**src/rtl/imm_chunk_serializer_pkg.sv**
```systemverilog
// imm_chunk_serializer_pkg: widths and FSM encoding shared by the immediate-chunk serializer
package imm_chunk_serializer_pkg;
    localparam int W_IN  = 16;
    localparam int W_IMM = 5;
    localparam int N_MAX = (W_IN + W_IMM - 1) / W_IMM;
    localparam int W_SR  = N_MAX * W_IMM;
    localparam int W_CNT = 3;
    typedef enum logic {IDLE, EMIT} state_e;
endpackage

```
**src/rtl/imm_chunk_serializer_count.sv**
```systemverilog
// imm_chunk_count: minimal number of 5-bit sign-extendable chunks needed to carry a 16-bit constant
module imm_chunk_count
    import imm_chunk_serializer_pkg::*;
(
    input  logic [W_IN-1:0]  value_i,
    output logic [W_CNT-1:0] n_o
);
    logic fit1, fit2, fit3;
    assign fit1 = (&value_i[15:4]) | ~(|value_i[15:4]);
    assign fit2 = (&value_i[15:9]) | ~(|value_i[15:9]);
    assign fit3 = value_i[15] == value_i[14];
    assign n_o  = fit1 ? 3'd1 : fit2 ? 3'd2 : fit3 ? 3'd3 : 3'd4;
endmodule

```
**src/rtl/imm_chunk_serializer.sv**
```systemverilog
// imm_chunk_serializer: splits a 16-bit signed constant into the minimal MSB-first run of 5-bit
// immediate chunks; the first chunk carries the sign and is sign-extended by the receiver.
module imm_chunk_serializer
    import imm_chunk_serializer_pkg::*;
(
    input  logic             clk,
    input  logic             rst_n,
    input  logic             in_valid,
    output logic             in_ready,
    input  logic [W_IN-1:0]  in_value,
    output logic             out_valid,
    input  logic             out_ready,
    output logic [W_IMM-1:0] out_chunk,
    output logic             out_first,
    output logic             out_last,
    output logic [W_CNT-1:0] out_count
);
    state_e           state_q, state_d;
    logic [W_SR-1:0]  sr_q, sr_d;
    logic [W_CNT-1:0] rem_q, rem_d, cnt_q, cnt_d, n;
    logic             first_q, first_d;
    logic [4:0]       shamt;
    logic [W_SR-1:0]  ext;

    imm_chunk_count u_count (.value_i(in_value), .n_o(n));

    // left-align so the sign-carrying group sits in the top chunk slot
    assign ext   = {{(W_SR-W_IN){in_value[W_IN-1]}}, in_value};
    assign shamt = 5'(W_IMM * (N_MAX - int'(n)));

    always_comb begin
        state_d = state_q;
        sr_d    = sr_q;
        rem_d   = rem_q;
        cnt_d   = cnt_q;
        first_d = first_q;
        if (state_q == IDLE) begin
            if (in_valid) begin
                state_d = EMIT;
                sr_d    = ext << shamt;
                rem_d   = n;
                cnt_d   = n;
                first_d = 1'b1;
            end
        end else if (out_ready) begin
            first_d = 1'b0;
            state_d = (rem_q == 3'd1) ? IDLE : EMIT;
            sr_d    = (rem_q == 3'd1) ? sr_q : sr_q << W_IMM;
            rem_d   = (rem_q == 3'd1) ? rem_q : rem_q - 3'd1;
        end
    end

    always_ff @(posedge clk or negedge rst_n) begin
        if (!rst_n) begin
            state_q <= IDLE;
            sr_q    <= '0;
            rem_q   <= '0;
            cnt_q   <= '0;
            first_q <= 1'b0;
        end else begin
            state_q <= state_d;
            sr_q    <= sr_d;
            rem_q   <= rem_d;
            cnt_q   <= cnt_d;
            first_q <= first_d;
        end
    end

    assign in_ready  = state_q == IDLE;
    assign out_valid = state_q == EMIT;
    assign out_chunk = sr_q[W_SR-1 -: W_IMM];
    assign out_first = first_q;
    assign out_last  = (state_q == EMIT) && (rem_q == 3'd1);
    assign out_count = cnt_q;
endmodule

```
**config.mk**
```make
export PLATFORM = ihp-sg13g2
export DESIGN_NAME = imm_chunk_serializer
export DESIGN_NICKNAME = d
export VERILOG_FILES = /design/src/rtl/imm_chunk_serializer_pkg.sv /design/src/rtl/imm_chunk_serializer_count.sv /design/src/rtl/imm_chunk_serializer.sv
export SDC_FILE = /design/constraint.sdc
export NUM_CORES = 1
export LEC_CHECK = 0
export BUFFER_PORTS_ARGS = -buffer_cell sg13g2_buf_2
export CAP_MARGIN = 40
export CORE_MARGIN = 20
export CORE_UTILIZATION = 40
export DETAILED_ROUTE_END_ITERATION = 10
export PLACE_DENSITY = 0.63
export SYNTH_ARGS = -nofsm -noshare
export SYNTH_HDL_FRONTEND = slang
export SYNTH_SLANG_ARGS = --single-unit
```
**constraint.sdc**
```tcl
create_clock -name clk -period 1.8 [get_ports clk]
set_input_delay 0.09 -clock clk [delete_from_list [all_inputs] [get_ports clk]]
set_output_delay 0.09 -clock clk [all_outputs]
set_load 0.005 [all_outputs]
```
==> results of run 1 <==
==> synth_stat cells <==
master    number  area share, %
inv_1         15            2.4
or2_1          3           0.81
buf_4          6            2.6
xnor2_1        2           0.86
buf_8          1           0.70
nor2_1        18            3.9
nand2_1       21            4.5
nor3_1         9            2.4
and3_1         3            1.1
nand4_1        3           0.97
nor2_2         1           0.32
and2_1        12            3.2
dfrbpq_1      28             41
a221oi_1       3            1.3
nand2b_1       2           0.54
nor2b_1        3           0.81
nor4_2         2            1.3
nand3_1        9            2.4
a21oi_1       37             10
o21ai_1       27            7.3
or4_1          2           0.86
a22oi_1        6            1.9
nor4_1         2           0.65
a21o_1         6            2.3
nand3b_1       1           0.38
mux2_1         5            2.7
buf_1         11            2.4
buf_2          2           0.54
==> worst paths after layout <==
check / cells past startpoint / start / slack, ps / to
max in group asynchronous: 3 / rst_n / 1200 / out_count[0]$_DFFE_PN0P_
min in group asynchronous: 1 / rst_n / 100 / sr_q[8]$_DFFE_PN0P_
min: 2 / out_ready / 60 / out_first$_DFFE_PN0P_
max reg2reg: 7 / rem_q[0]$_DFFE_PN0P_ / 520 / sr_q[14]$_DFFE_PN0P_
min reg2reg: 2 / out_count[0]$_DFFE_PN0P_ / 290 / out_count[0]$_DFFE_PN0P_
max: 9 / in_value[9] / 500 / sr_q[18]$_DFFE_PN0P_
==> cell usage in the layout (no fill, tap or decap), types with 5 or more instances in the layout <==
cell	synthesis	routed
a21oi_1	37	37
buf_2	2	32
dfrbpq_1	28	28
o21ai_1	27	27
nand2_1	21	21
buf_1	11	20
nor2_1	18	18
inv_1	15	15
and2_1	12	12
nand3_1	9	9
nor3_1	9	9
a21o_1	6	6
a22oi_1	6	6
mux2_1	5	5
buf_4	6	5
==> cell families after synthesis <==
logic type / count (synthesis) / synth area share, %
and+or+nand+nor: 91 / 24.27
AOI/OAI and AO/OA: 79 / 22.76
buffers and inverters: 35 / 8.631
DFF: 28 / 40.78
muxes: 5 / 2.697
xor gates and xnor gates: 2 / 0.8631
==> power by group <==
part	internal [W]	total, W	switching, W
combinational	0.000287	0.000658	0.000371
sequential	0.00122	0.00131	0.0000906
clock	0.000103	0.000232	0.000129
==> sequential cells by signal, indices dropped and copies added (netlist names) <==
signal and cells:
out_count 3, out_first 1, out_valid 1, sr_q 20, rem_q 3
==> cell type report <==
cell class | count | area, sq um | area share (%)
Inverter | 15 | 81.65 | 2.229
Clock buffer | 5 | 72.58 | 1.981
Multi-Input combinational cell | 177 | 1702 | 46.46
Sequential cell | 28 | 1372 | 37.44
Timing Repair Buffer | 52 | 435.5 | 11.89
==> per-stage QoR <==
stage                     setup slack [ps]  cells  area [sq um]  util [%]  hold slack, ps
after floorplan                      676.6    240          3364         -           171.0
after global placement               331.7    272          3591     45.29           256.6
after detailed placement             334.8    272          3591     45.29           271.9
after CTS                            518.8    277          3663     46.20           60.24
after global routing                 341.2    277          3663     46.20           61.61
final                                495.6    277          3663     46.20           63.74
==> metal layers <==
layer	share of wire, %	vias up	global-route usage (%)
Metal5	0	-	0
Metal4	1.9	0	0
Metal3	46	43	9.237
Metal2	52	810	13.80
Metal1	-	929	-
==> metrics.cfg, run 1 <==
[routing]
wl_metal3_microns=3209
wl_per_cell_microns=25.10
firstDrtPassIters=4
finalWirelength_microns=6952
vias_per_cell=6.433
wl_metal2_microns=3610
wl_metal4_microns=132
drc=0
vias=1782
drtIter0Drc=84
ant_nets=0

[floorplan]
start_util_pct=42.43
die_h_microns=131.7
die_w_microns=131.7
coreArea_sq_mm=0.007929
tap_cells=0
io_pins=32
dieArea_sq_mm=0.01735
rows=23

[clock_tree]
clockBufferDepth=2
cts-root-buf=buf_4
path_clk_slew_ps=50
post_cts_resized=0
cts_buffers=5
cts_hold_buf=0
ctsHtreeMaxLevel=2
clk_latency_ps=190
cts_setup_buffers=0
cts_tree=built
cts.sinks=28

[timing]
final.setup.tns_ps=0
rsz0062_at_grt=no
setup_viol=0
tightest_slew_ps=312.8
fmax_mhz=766.6
hold_violations=0
min_period_over_period_pct=72.47
drv_fanout=0
post-route-min-period_ps=1304
slew_headroom_pct=87.52
skew_ps=5.011
slew_viol_final=0

[placed_design]
dpl.hpwl_microns=5639
port-buffer-count=31
gp_congestion=0.4807

[power]
p_per_area_mw_per_mm2=599.7
ir_worst_vdd_uv=4654
p_total_w=0.002197
leakagePower_nw=278.9

[cells_and_area]
n_fill_cell=497
insertedDiodeCount=0
area_delta_synth_final_pct=8.900
layout.nets=299
drive_gt1_share_pct=14.44

[worst_setup_path]
cp_top_family=compound AO/OA/AOI/OAI gates
max_stage_delay_ps=250
end_kind=flop
crit_type=in2reg
crit_fanout=8
path_cells=buf_2 > buf_1 > nand2_1 > nor4_1 > a22oi_1 > buf_1 > o21ai_1 > a21oi_1 > o21ai_1
crit_arrival_ps=1370
cp.required_ps=1870
worst-path-buf-inv=3
cp-start-kind=input pin
crit_slowest_cell=a22oi_1

[outcome]
status=finished, final reports clean

[grt]
grt_util_all_layers_pct=5.621
antenna_found_initial=0
grt_pass1_vias=1880
grt.overflow.total=0
grt_start_max_net_pins=9
grt_pass1_wl_microns=11180

[yosys]
syn_nets=260
ys_types=28
netlist_instances=240
ys_warn_count=1
seq_area_frac_synth_pct=40.78
syn_area_per_cell_sq_um=14.02
syn_area_sq_mm=0.003364
ys_seq_elements=28

[min_path]
hold_class=in2reg

[job]
maxCapViolCount=0

No activity file was read; power rests on OpenSTA's default activity.
==> run 2: changes to the inputs <==
--- a/config.mk
+++ b/config.mk
@@ -5,12 +5,13 @@
 export SDC_FILE = /design/constraint.sdc
 export NUM_CORES = 1
 export LEC_CHECK = 0
+export ABC_AREA = 1
 export BUFFER_PORTS_ARGS = -buffer_cell sg13g2_buf_2
 export CAP_MARGIN = 40
 export CORE_MARGIN = 20
 export CORE_UTILIZATION = 40
 export DETAILED_ROUTE_END_ITERATION = 10
-export PLACE_DENSITY = 0.63
+export PLACE_DENSITY = 0.65
 export SYNTH_ARGS = -nofsm -noshare
 export SYNTH_HDL_FRONTEND = slang
 export SYNTH_SLANG_ARGS = --single-unit
==> constraint.sdc (replaced) <==
create_clock -name clk -period 1.2 [get_ports clk]
set_input_delay 0.06 -clock clk [delete_from_list [all_inputs] [get_ports clk]]
set_output_delay 0.06 -clock clk [all_outputs]
set_load 0.005 [all_outputs]
==> run 2 against run 1 <==
Die area up 1.1%. Total power increased by 55%. Cell count up 32%. Worst setup slack worse by 400 ps. Routed wire length up 7.5%. Synthesized area is 1.5% higher. Cell area increased by 17%. Critical path type unchanged. Critical endpoint is now sr_q[17]$_DFFE_PN0P_.
==> metrics.cfg, run 2 <==
[worst_setup_path]
crit_fanout=6  ; was 8
cp.required_ps=1290  ; was 1870 ps
cpMostUsedCell=nand3_1
crit_arrival_ps=1190  ; was 1370 ps
crit_type=in2reg  ; unchanged
path_cells=buf_2 > inv_4 > nand2_2 > nor2_2 > nand2_2 > nand3_1 > nand2_2 > buf_8 > buf_1 > nand2_1 > nand3_1 > nand3_1 > nand3_1 > nand2_1 > a21oi_2  ; was buf_2 > buf_1 > nand2_1 > nor4_1 > a22oi_1 > buf_1 > o21ai_1 > a21oi_1 > o21ai_1
max_stage_delay_ps=120  ; was 250 ps
cp-start-kind=input pin  ; unchanged
crit_slowest_cell=nand3_1  ; was a22oi_1
end_kind=flop  ; unchanged

[floorplan]
io_pins=32  ; unchanged
dieArea_sq_mm=0.01753  ; was 0.01735 sq mm
die_w_microns=132.4  ; was 131.7 microns
start_util_pct=42.62  ; was 42.43%
tap_cells=0  ; unchanged
coreArea_sq_mm=0.008012  ; was 0.007929 sq mm
die_h_microns=132.4  ; was 131.7 microns
rows=23  ; unchanged

[cells_and_area]
insertedDiodeCount=0  ; unchanged
mostFrequentLayoutCell=buf_1  ; was a21oi_1
post-route-util_pct=53.33  ; was 46.20%
drive_gt1_share_pct=20.22  ; was 14.44%
area_delta_synth_final_pct=25.13  ; was 8.900%
top_register=sr_q  ; unchanged
largest_register_ffs=20  ; unchanged
layout_common_cells=buf_1, nand2_1, buf_2  ; was a21oi_1, buf_2, dfrbpq_1
layout.nets=388  ; was 299

[timing]
fmax_mhz=901.5
skew_ps=4.665  ; was 5.011 ps
setup_viol=0  ; unchanged
final.setup.tns_ps=0  ; unchanged
slew_headroom_pct=90.34  ; was 87.52%
tightest_slew_ps=242.2  ; was 312.8 ps
min_period_over_period_pct=92.43
hold_violations=0  ; unchanged
post-route-min-period_ps=1109
rsz0062_at_grt=yes  ; was no
setup_ws_ps=90.79  ; was 495.6 ps
drv_fanout=0  ; unchanged
slew_viol_final=0  ; unchanged

[yosys]
yosysTopAreaCell=dfrbpq_1  ; unchanged
ys_seq_elements=28  ; unchanged
netlist_instances=266  ; was 240
ys_types=23  ; was 28
seq_area_frac_synth_pct=40.17  ; was 40.78%
synthTopCellsByCount=nand2_1, a21oi_1, nand3_1  ; was a21oi_1, dfrbpq_1, o21ai_1
syn_nets=286  ; was 260
yosysTopAreaCellShare_pct=40.17  ; was 40.78%
ys_warn_count=1  ; unchanged
syn_area_per_cell_sq_um=12.84  ; was 14.02 sq um
synthTopCellsByArea=dfrbpq_1, nand2_1, a21oi_1  ; was dfrbpq_1, a21oi_1, o21ai_1
dominantRegCellSynth=dfrbpq_1  ; unchanged
syn_area_sq_mm=0.003415  ; was 0.003364 sq mm
synth_most_common_cell=nand2_1  ; was a21oi_1

[grt]
grt_start_max_net_pins=9  ; unchanged
grt.overflow.total=0  ; unchanged
grt_pass1_vias=2101  ; was 1880
grt_pass1_wl_microns=12380  ; was 11180 microns
grt_util_all_layers_pct=6.153  ; was 5.621%
antenna_found_initial=0  ; unchanged

[routing]
ant_nets=0  ; unchanged
vias_per_cell=5.464  ; was 6.433
wl_metal4_microns=84  ; was 132 microns
wl_per_cell_microns=20.42  ; was 25.10 microns
vias=2000  ; was 1782
drtIter0Drc=80  ; was 84
drc=0  ; unchanged
top_layer=Metal4  ; unchanged
wl_metal2_microns=3930  ; was 3610 microns
wl_metal3_microns=3457  ; was 3209 microns
finalWirelength_microns=7472  ; was 6952 microns
firstDrtPassIters=4  ; unchanged

[power]
ir_worst_vdd_uv=8139  ; was 4654 uV
p_int_w=0.002467  ; was 0.001605 W
p_per_area_mw_per_mm2=797.8  ; was 599.7 mW/mm^2
seq_power_share_pct=56.5  ; was 59.5%
power.switching_w=0.0009420  ; was 0.0005909 W
switching_share_pct=27.64  ; was 26.90%
power.share.clock_pct=10.3  ; was 10.6%
p_comb_share_pct=33.2  ; was 30.0%
leakagePower_nw=244.3  ; was 278.9 nW

[placed_design]
gp_congestion=0.4987  ; was 0.4807
dpl.hpwl_microns=6198  ; was 5639 microns
dp_slack_ps=-100.3  ; was 334.8 ps
port-buffer-count=31  ; unchanged

[clock_tree]
clockBufferDepth=2  ; unchanged
cts_buffers=5  ; unchanged
clk_latency_ps=200  ; was 190 ps
cts_hold_buf=0  ; unchanged
cts.sinks=28  ; unchanged
cts_tree=built  ; unchanged
ctsHtreeMaxLevel=2  ; unchanged
cts-root-buf=buf_4  ; unchanged
path_clk_slew_ps=50  ; about the same

[min_path]
hold_class=in2reg  ; unchanged

[job]
maxCapViolCount=0  ; unchanged

[outcome]
status=finished, final reports clean  ; unchanged

## run 2: cell count changes after synthesis, moves of 5 or more
cell	previous run	this run
and2_1	12	1
nor3_1	9	4
inv_2	0	5
inv_1	15	28
nand2_1	21	46
nand2_2	0	7
nand3_1	9	32
o21ai_1	27	18
buf_4	6	0
## run 2: cell type report
| type | instances | area [sq um] |
|---|---|---|
| fillers | 518 | 3739 |
| flip-flops and latches | 28 | 1372 |
| inverters | 34 | 199.6 |
| repair buffers | 110 | 925.3 |
| multi-input cells | 189 | 1704 |
| clock buffers | 5 | 72.58 |
## run 2: cell families after synthesis
group	share of synthesized area, %
flops	40.17
mux	0.5314
simple gates	28.70
compound gates	20.03
buf+inv	10.57
## run 2: what timing repair did
item                                    4_1_cts  5_1_grt
setup buffers                                 0        5
gates resized for setup                       1        5
endpoints found under the setup margin        1       11
pin swaps                                     0        5
## run 2: worst paths after layout
| path | startpoint | to | slack (ps) | depth (start not counted) |
|---|---|---|---|---|
| max | in_value[15] | sr_q[17]$_DFFE_PN0P_ | 90 | 15 |
| min | in_valid | out_valid$_DFF_PN0_ | 50 | 3 |
| max reg2reg | out_valid$_DFF_PN0_ | sr_q[19]$_DFFE_PN0P_ | 100 | 6 |
| min reg2reg | sr_q[11]$_DFFE_PN0P_ | sr_q[11]$_DFFE_PN0P_ | 300 | 2 |
| max in group asynchronous | rst_n | sr_q[13]$_DFFE_PN0P_ | 660 | 3 |
| min in group asynchronous | rst_n | rem_q[1]$_DFFE_PN0P_ | 60 | 1 |
## run 2: critical path, delay by kind of cell
family | cells | cell delay, ps
buffers and inverters | 4 | 290
AOI/OAI and AO/OA | 1 | 60
and+or+nand+nor | 10 | 770
## run 2: metrics by stage
step           total power (W)  instances  area (sq um)  hold slack, ps
2_1_floorplan         0.002589        266          3415           157.0
3_3_place_gp          0.003033        356          4139           256.2
3_5_place_dp          0.003063        356          4139           257.4
4_1_cts               0.003414        361          4217           46.74
5_1_grt               0.003609        366          4273           47.91
6_report              0.003409        366          4273           52.47
## run 2: power groups by stage
stage / combinational [W] / sequential, W / clock, W
6_report: 0.00113 / 0.00193 / 0.000351
5_1_grt: 0.00127 / 0.00195 / 0.000382
4_1_cts: 0.00113 / 0.00193 / 0.000357
3_5_place_dp: 0.00112 / 0.00194 / 0
3_3_place_gp: 0.00110 / 0.00193 / 0
2_1_floorplan: 0.000688 / 0.00190 / 0
## run 2: routing by layer
metal	track usage [%]	vias to the layer above
Metal2	15.26	881
Metal3	9.994	21
Metal5	0	-
Metal4	0	0
Metal1	-	1098
==> run 3: changes to the inputs <==
--- a/config.mk
+++ b/config.mk
@@ -6,12 +6,15 @@
 export NUM_CORES = 1
 export LEC_CHECK = 0
 export ABC_AREA = 1
-export BUFFER_PORTS_ARGS = -buffer_cell sg13g2_buf_2
 export CAP_MARGIN = 40
+export CELL_PAD_IN_SITES_DETAIL_PLACEMENT = 1
+export CELL_PAD_IN_SITES_GLOBAL_PLACEMENT = 2
 export CORE_MARGIN = 20
-export CORE_UTILIZATION = 40
+export CORE_UTILIZATION = 35
+export CTS_CLUSTER_SIZE = 4
 export DETAILED_ROUTE_END_ITERATION = 10
-export PLACE_DENSITY = 0.65
+export DONT_BUFFER_PORTS = 1
+export PLACE_DENSITY = 0.81
 export SYNTH_ARGS = -nofsm -noshare
 export SYNTH_HDL_FRONTEND = slang
 export SYNTH_SLANG_ARGS = --single-unit
==> run 3 against run 2 <==
Via count shrank 7.5%. Flip-flop and latch count did not move. Largest cell class unchanged. Combinational power decreased by 9.7%.
==> metrics.cfg, run 3 (synthesis gave the netlist of run 2 again) <==
[outcome]
status=finished, final reports clean  ; unchanged

[grt]
antenna_found_initial=0  ; unchanged
grt_pass1_vias=2034  ; was 2101
grt.overflow.total=0  ; unchanged
grt_util_all_layers_pct=5.790  ; was 6.153%
grt_start_max_net_pins=29  ; was 9
grt_pass1_wl_microns=12770  ; was 12380 microns

[routing]
vias_per_cell=6.066  ; was 5.464
vias=1850  ; was 2000
wl_metal3_microns=3948  ; was 3457 microns
firstDrtPassIters=4  ; unchanged
wl_metal4_microns=84  ; unchanged
drc=0  ; unchanged
drtIter0Drc=55  ; was 80
wl_per_cell_microns=26.78  ; was 20.42 microns
wl_metal2_microns=4135  ; was 3930 microns
finalWirelength_microns=8169  ; was 7472 microns
ant_nets=0  ; unchanged

[timing]
hold_violations=0  ; unchanged
post-route-min-period_ps=1123  ; was 1109 ps
skew_ps=5.015  ; was 4.665 ps
tightest_slew_ps=238.5  ; was 242.2 ps
setup_viol=0  ; unchanged
fmax_mhz=890.6  ; was 901.5 MHz
final.setup.tns_ps=0  ; unchanged
min_period_over_period_pct=93.57  ; was 92.43%
rsz0062_at_grt=no  ; was yes
slew_headroom_pct=90.49  ; was 90.34%
slew_viol_final=0  ; unchanged
drv_fanout=0  ; unchanged

[cells_and_area]
fin_cells=305  ; was 366
stdcell_area_sq_mm=0.003832  ; was 0.004273 sq mm
regArea_sq_mm=0.001372  ; unchanged
multi_input_area_sq_mm=0.001691  ; was 0.001704 sq mm
largest_register_ffs=20  ; unchanged
layout_common_cells=nand2_1, buf_1, a21oi_1  ; was buf_1, nand2_1, buf_2
drive_gt1_share_pct=13.44  ; was 20.22%
area_delta_synth_final_pct=12.22  ; was 25.13%
mostFrequentLayoutCell=nand2_1  ; was buf_1
top_register=sr_q  ; unchanged
insertedDiodeCount=0  ; unchanged
layout.nets=327  ; was 388
post-route-util_pct=41.21  ; was 53.33%
n_fill_cell=709  ; was 518

[floorplan]
dieArea_sq_mm=0.01926  ; was 0.01753 sq mm
start_util_pct=36.72  ; was 42.62%
coreArea_sq_mm=0.009299  ; was 0.008012 sq mm
tap_cells=0  ; unchanged
rows=25  ; was 23
io_pins=32  ; unchanged
die_h_microns=138.8  ; was 132.4 microns
die_w_microns=138.8  ; was 132.4 microns

[placed_design]
dpl-instance-area_sq_mm=0.003663  ; was 0.004139 sq mm
dp.cells=292  ; was 356
gp_congestion=0.5045  ; was 0.4987
port-buffer-count=0  ; was 31
dpl.hpwl_microns=6599  ; was 6198 microns

[clock_tree]
path_clk_slew_ps=50  ; about the same
cts_buffers=5  ; unchanged
ctsHtreeMaxLevel=2  ; unchanged
cts_tree=built  ; unchanged
clockBufferDepth=2  ; unchanged
cts-root-buf=buf_4  ; unchanged
clk_latency_ps=200  ; about the same
cts.sinks=28  ; unchanged

[min_path]
worstHoldStart=out_ready  ; was in_valid
hold_class=in2reg  ; unchanged
hold_depth=3  ; unchanged
min_to=out_first$_DFFE_PN0P_  ; was out_valid$_DFF_PN0_

[power]
p_int_w=0.002395  ; was 0.002467 W
leakagePower_nw=326.2  ; was 244.3 nW
p_per_area_mw_per_mm2=864.3  ; was 797.8 mW/mm^2
p_comb_share_pct=30.9  ; was 33.2%
seq_power_share_pct=58.6  ; was 56.5%
ir_worst_vdd_uv=7156  ; was 8139 uV
power.switching_w=0.0009163  ; was 0.0009420 W
switching_share_pct=27.67  ; was 27.64%
power.share.clock_pct=10.5  ; was 10.3%

[worst_setup_path]
crit_arrival_ps=1200  ; was 1190 ps
reg2reg_slack_ps=80  ; was 100 ps
timing.rr.start=out_valid$_DFF_PN0_  ; unchanged
worst-r2r-cell-count=6  ; unchanged
end_kind=flop  ; unchanged
cp.required_ps=1280  ; was 1290 ps
cp-start-kind=flop  ; was input pin
worstReg2RegEnd=sr_q[19]$_DFFE_PN0P_  ; unchanged
crit_type=reg2reg  ; was in2reg
crit_fanout=7  ; was 6

[job]
maxCapViolCount=0  ; unchanged

[run 3: cell count changes in the layout (fill, tap and decap cells not counted), moves of 3 or more]
| cell | before | now |
|---|---|---|
| buf_1 | 67 | 34 |
| buf_2 | 39 | 5 |
| buf_8 | 3 | 6 |
| dlygate4sd3_1 | 0 | 3 |
[run 3: how the worst max path moves through the flow]
stage | startpoint | to | slack, ps | depth (start not counted)
after floorplan | in_value[9] | sr_q[16]$_DFFE_PN0P_ | 80 | 11
after global placement | in_value[9] | sr_q[10]$_DFFE_PN0P_ | 20 | 11
after detailed placement | in_value[9] | sr_q[7]$_DFFE_PN0P_ | -40 | 12
after CTS | out_valid$_DFF_PN0_ | sr_q[19]$_DFFE_PN0P_ | 40 | 6
after global routing | in_value[12] | sr_q[15]$_DFFE_PN0P_ | 9 | 15
final | out_valid$_DFF_PN0_ | sr_q[19]$_DFFE_PN0P_ | 80 | 6
[run 3: cell type report]
cell class / count / area share (%)
multi-input combinational: 189 / 44.13
sequential: 28 / 35.80
timing repair buffer: 49 / 12.97
inverter: 34 / 5.208
clock buffer: 5 / 1.894
[run 3: power by group through the flow]
stage / sequential [W] / combinational, W / clock, W
CTS: 0.00196 / 0.00102 / 0.000359
floorplan: 0.00190 / 0.000688 / 0
global route: 0.00198 / 0.00115 / 0.000388
finish: 0.00194 / 0.00102 / 0.000347
detailed placement: 0.00197 / 0.000996 / 0
global placement: 0.00197 / 0.000965 / 0
[run 3: routing by layer]
layer	GRT usage [%]	up-vias	part of all wire, %
Metal4	0	0	1.0
Metal1	-	983	-
Metal2	13.65	851	51
Metal5	0	-	0
Metal3	9.942	16	48
[run 3: critical path, cell delays in order, from the launching register on]
cell	delay [ps]
dfrbpq_1	240
buf_1	170
buf_1	180
buf_2	160
nand2_1	80
o21ai_1	60
mux2_1	120
[run 3: timing repair]
| item | 4_1_cts | 5_1_grt |
|---|---|---|
| setup buffers | 0 | 0 |
| resized for setup | 0 | 3 |
| endpoints found under the setup margin | 0 | 4 |
| hold buffers | 3 | 0 |
| endpoints found under the hold margin | 30 | 0 |
[run 3: per-stage QoR]
stage | setup WS (ps) | hold WS [ps] | total power, W
floorplan | 76.65 | 157.0 | 0.002589
global placement | 21.76 | 174.5 | 0.002934
detailed placement | -36.58 | 177.6 | 0.002969
CTS | 43.42 | 20.14 | 0.003335
global route | 8.874 | 38.02 | 0.003513
finish | 77.11 | 35.43 | 0.003312
